**src/rtl/btm_share_arb.sv**
```systemverilog
// Two-requester round-robin front end sharing one pipelined truncated multiplier.
// Results return to the requester that issued them, exactly LAT cycles after acceptance.
module btm_share_arb #(
    parameter int BWOP = 10,
    parameter int NAB  = 0,
    parameter int LAT  = 2
) (
    input  logic            clk,
    input  logic            rst,
    input  logic            req0_valid,
    input  logic [BWOP-1:0] req0_a,
    input  logic [BWOP-1:0] req0_b,
    output logic            req0_ready,
    input  logic            req1_valid,
    input  logic [BWOP-1:0] req1_a,
    input  logic [BWOP-1:0] req1_b,
    output logic            req1_ready,
    output logic            rsp0_valid,
    output logic [BWOP-1:0] rsp0_c,
    output logic            rsp1_valid,
    output logic [BWOP-1:0] rsp1_c,
    output logic            busy,
    output logic [15:0]     ops_issued
);
    localparam int OPW = BWOP - NAB;
    localparam int RW  = BWOP - 2 * NAB;

    // last_grant = 1 means requester 1 won most recently, so requester 0 wins the next tie
    logic            last_grant;
    logic [LAT-1:0]  pipe_vld;
    logic [LAT-1:0]  pipe_id;
    logic [OPW-1:0]  pipe_a [LAT];
    logic [OPW-1:0]  pipe_b [LAT];
    logic [15:0]     issue_cnt;
    logic            grant0;
    logic            grant1;
    logic            accept;
    logic [OPW-1:0]  sel_a;
    logic [OPW-1:0]  sel_b;
    logic [RW-1:0]   prod_low;
    logic [BWOP-1:0] result;
    logic            out_vld;

    always_comb begin
        grant0 = 1'b0;
        grant1 = 1'b0;
        if (!rst) begin
            if (req0_valid && req1_valid) begin
                grant0 = last_grant;
                grant1 = !last_grant;
            end else begin
                grant0 = req0_valid;
                grant1 = req1_valid;
            end
        end
    end

    assign accept     = grant0 | grant1;
    assign req0_ready = grant0;
    assign req1_ready = grant1;

    assign sel_a = grant1 ? req1_a[BWOP-1:NAB] : req0_a[BWOP-1:NAB];
    assign sel_b = grant1 ? req1_b[BWOP-1:NAB] : req0_b[BWOP-1:NAB];

    always_ff @(posedge clk) begin
        if (rst) begin
            last_grant <= 1'b1;
            pipe_vld   <= '0;
            issue_cnt  <= '0;
        end else begin
            if (accept) begin
                last_grant <= grant1;
                issue_cnt  <= issue_cnt + 16'd1;
            end
            pipe_vld[0] <= accept;
            for (int i = 1; i < LAT; i++) begin
                pipe_vld[i] <= pipe_vld[i-1];
            end
        end
    end

    // Payload needs no reset: it is only observed when the matching valid bit is set
    always_ff @(posedge clk) begin
        pipe_id[0] <= grant1;
        pipe_a[0]  <= sel_a;
        pipe_b[0]  <= sel_b;
        for (int i = 1; i < LAT; i++) begin
            pipe_id[i] <= pipe_id[i-1];
            pipe_a[i]  <= pipe_a[i-1];
            pipe_b[i]  <= pipe_b[i-1];
        end
    end

    // Only the low RW product bits survive; the dropped LSB weight is restored by the shift
    assign prod_low = RW'(pipe_a[LAT-1] * pipe_b[LAT-1]);
    assign result   = BWOP'(prod_low) << (2 * NAB);

    assign out_vld    = !rst && pipe_vld[LAT-1];
    assign rsp0_valid = out_vld && !pipe_id[LAT-1];
    assign rsp1_valid = out_vld && pipe_id[LAT-1];
    assign rsp0_c     = rsp0_valid ? result : '0;
    assign rsp1_c     = rsp1_valid ? result : '0;
    assign busy       = !rst && (|pipe_vld);
    assign ops_issued = rst ? 16'd0 : issue_cnt;

endmodule

```
**config.mk**
```make
export PLATFORM = asap7
export DESIGN_NAME = btm_share_arb
export DESIGN_NICKNAME = d
export VERILOG_FILES = /design/src/rtl/btm_share_arb.sv
export SDC_FILE = /design/constraint.sdc
export NUM_CORES = 1
export LEC_CHECK = 0
export BUFFER_PORTS_ARGS = -buffer_cell BUFx3_ASAP7_75t_R
export CAP_MARGIN = 25
export CORE_MARGIN = 0.5
export CORE_UTILIZATION = 54
export CORNER = BC
export CTS_BUF_LIST = BUFx4_ASAP7_75t_R
export DETAILED_ROUTE_END_ITERATION = 8
export PLACE_DENSITY = 0.8
export SLEW_MARGIN = 20
export SYNTH_ARGS = -nofsm -noshare
export SYNTH_HDL_FRONTEND = slang
export SYNTH_SLANG_ARGS = --single-unit
```
**constraint.sdc**
```tcl
# times in ps, capacitances in fF
create_clock -name clk -period 1130 [get_ports clk]
set_input_delay 113 -clock clk [delete_from_list [all_inputs] [get_ports clk]]
set_output_delay 113 -clock clk [all_outputs]
set_load 5 [all_outputs]
```
==> summary.md <==
| Metric | Value |
|---|---|
| # DRC | 0 |
| Slowest stage delay, CP | 74 ps |
| GPL Wtd Cong | 0.5963 |
| Count of pins over their slew limit | 0 |
| Worst path cell trace | NOR2x1 > FAx1 > FAx1 > INVx1 > FAx1 > INVx1 > FAx1 > INVx1 > FAx1 > XOR2x2 > XNOR2x2 > XNOR2x2 > XNOR2x2 > XNOR2x2 > XNOR2x2 > NOR2x1 > BUFx3 |
| M4 Routed Length | 56 µm |
| # rows | 36 |
| Via density | 5.757 |
| Vias in the first global route | 3302 |
| # hold bufs at CTS | 0 |
| Clock power share | 17.5% |
| Largest net degree at the start of global routing | 27 |
| Die area | 118.6 µm² |
| Detailed Route WL | 772 µm |
| Yosys reg bits | 61 |
| Post-DP HPWL | 661.3 µm |
| Post-CTS Setup Bufs | 0 |
| Comb pwr share | 51.8% |
| Share of cells above drive strength 1 | 40.20% |
| Buffers added on ports | 84 |
| Pre-antenna DRT Iters | 4 |
| Initial Util | 55.30% |
| Routed M3 length | 384 µm |
| Setup_tns | 0 ps |
| Worst slew pin tran | 111.5 ps |
| # diodes | 0 |
| M2 WL | 305 µm |
| Unrepaired setup endpoints after global routing | no |
| Clk_skew | 2.918 ps |
| Peak VDD IR | 2.706 mV |
| Synth area leaders | DFFHQNx1 34%, NOR2x1 13%, FAx1 9.3% |
| CTS tree | built |
| CP startpoint kind | register |
| Min Tclk post-route | 638.7 ps |
| FILL cells | 502 |
| Cell count after synthesis | 416 |
| Mapped Area | 52.82 µm² |
| Fin util | 65.02% |
| Placed cell count | 551 |
| Power Internal | 0.1943 mW |
| Syn nets | 484 |
| Max Clock Freq | 1.566 GHz |
| Dpl ws | 538.6 ps |
| Leading area contributor after synthesis | DFFHQNx1 |
| Setup crit end kind | output pin |
| Total power | 0.3040 mW |
| First-pass GRT wire length | 1.345 mm |
| Worst Path Max Fanout | 12 |
| Worst-path clk slew | 16 ps |
| Via count | 3264 |
| Setup violations, final | 0 |
| Final net count | 558 |
| Final Hold Viols | 0 |
| Sequential share of power | 30.7% |
| Data arrival, critical path | 526 ps |
| Die Y | 10.89 µm |
| GRT overflow | 0 |
| Num CTS Buffers | 9 |
| Synth top area share | 33.67% |
| Switching Share | 36.09% |
| MaxCap Viol Count | 0 |
| Core area | 95.53 µm² |
| Skew-Pair Late Insertion Delay | 46 ps |
| Crit-path slowest cell | DFFHQNx1 |
| # IOs | 85 |
| Syn_area_per_cell | 0.1270 µm² |
| Layout Cells excl Fill | 567 |
| CTS Sinks | 61 |
| DP Area | 60.67 µm² |
| Worst setup margin | 491.3 ps |
| Antenna Nets Post-Route | 0 |
| Die X | 10.89 µm |
| Worst setup path category | register to output pin |
| H-tree depth | 3 |
| P_leak | 41.03 nW |
| Drt wl/cell | 1.362 µm |
| Final Hold Slack | 26.75 ps |
| Initial drt markers | 51 |
| WP data required | 1017 ps |
| Max clock buf depth | 2 |
| CTS Root Cell | BUFx4 |
| Post-route clock period utilization | 56.52% |
| Design area | 62.11 µm² |
| Status | completed |
| Slew HR | 65.16% |
| GRT Total Usage | 8.481% |
| Ys Warns | 1 |
| Power density cells | 4894 mW/mm² |
| Worst hold path class | register to register |
| Sw power | 0.1097 mW |
| Register area share after synthesis | 33.67% |
| Unique masters post-synth | 24 |
| Layout area overhead | 17.58% |
| Resized cells post-CTS | 0 |
==> cell families after synthesis <==
logic type                 Yosys count  synth area share (%)
buffers and inverters               75                 7.508
DFF                                 61                 33.67
adders and majority gates           29                 10.52
AOI/OAI and AO/OA                   38                 7.038
and+or+nand+nor                    172                 28.82
xor gates and xnor gates            41                 12.45
==> state kept, by name (all words and copies together) (netlist names) <==
| register | cells |
|---|---|
| last_grant | 1 |
| pipe_id | 2 |
| pipe_b | 20 |
| issue_cnt | 16 |
| pipe_vld | 2 |
| pipe_a | 20 |
==> placed cells by master, fill, tap and decap left out <==
cell type	netlist	routed
AND2x2	31	31
AND3x1	10	10
AND3x2	1	1
AO21x1	26	26
AO32x1	1	1
AOI21x1	2	2
BUFx3	0	84
BUFx4	0	9
DFFHQNx1	61	61
FAx1	24	24
INVx1	54	54
INVx2	0	3
INVx3	0	2
INVx4	0	1
INVx6	0	1
MAJx2	5	5
NAND2x1	12	12
NOR2x1	80	80
OA211x2	2	2
OA21x2	1	1
OA222x2	1	1
OAI21x1	5	5
OR2x2	17	17
OR3x1	13	13
OR4x1	5	5
OR5x1	3	3
XNOR2x2	30	30
XOR2x2	11	11
==> metal layers <==
layer / GRT usage, % / part of all wire (%) / up-vias
M7: 0 / 0 / -
M4: 2.646 / 7.3 / 42
M6: 0 / 0 / 0
M2: 18.68 / 40 / 1678
M5: 3.018 / 3.4 / 0
M1: - / - / 1369
M3: 17.01 / 50 / 175
==> power groups by stage <==
stage | logic [mW] | registers, mW | clock network [mW]
CTS | 0.159 | 0.0932 | 0.0541
global placement | 0.156 | 0.0958 | 0
floorplan | 0.148 | 0.0913 | 0
detailed placement | 0.159 | 0.0958 | 0
global route | 0.164 | 0.0936 | 0.0564
finish | 0.158 | 0.0933 | 0.0531
==> area by class of cell <==
type | instances | area, µm² | share of cell area (%)
clock buffer | 9 | 0.9185 | 1.479
clock inverter | 7 | 0.5249 | 0.8451
inverter | 54 | 2.362 | 3.803
multi-input combinational | 280 | 31.07 | 50.02
sequential | 61 | 17.79 | 28.64
tap | 72 | 2.100 | 3.380
timing repair buffer | 84 | 7.348 | 11.83
==> path summary, 6_finish.rpt <==
path                       from             to  slack (ps)  cells after the start
hold / removal       pipe_id[0]     pipe_id[1]          27                      1
setup reg to reg   issue_cnt[0]  issue_cnt[14]         842                      8
hold reg to reg      pipe_id[0]     pipe_id[1]          27                      1
setup / recovery  pipe_b[0][11]      rsp0_c[9]         491                     17
==> critical path, delay by kind of cell, from the launching register on <==
kind | cells | cell delay (ps)
flip-flops | 1 | 74
XOR/XNOR | 6 | 147
buffers and inverters | 4 | 57
adder cells (fa/ha/maj) | 5 | 166
AND/OR/NAND/NOR | 2 | 35
==> synthesized netlist by cell type, drive strengths merged <==
cell and instances:
AND2 31, AND3 11, AO21 26, AO32 1, AOI21 2, BUF 21
DFFHQN 61, FA 24, INV 54, MAJ 5, NAND2 12, NOR2 80
OA21 1, OA211 2, OA222 1, OAI21 5, OR2 17, OR3 13
OR4 5, OR5 3, XNOR2 30, XOR2 11
Note: power is estimated with default switching activity, not from simulation.
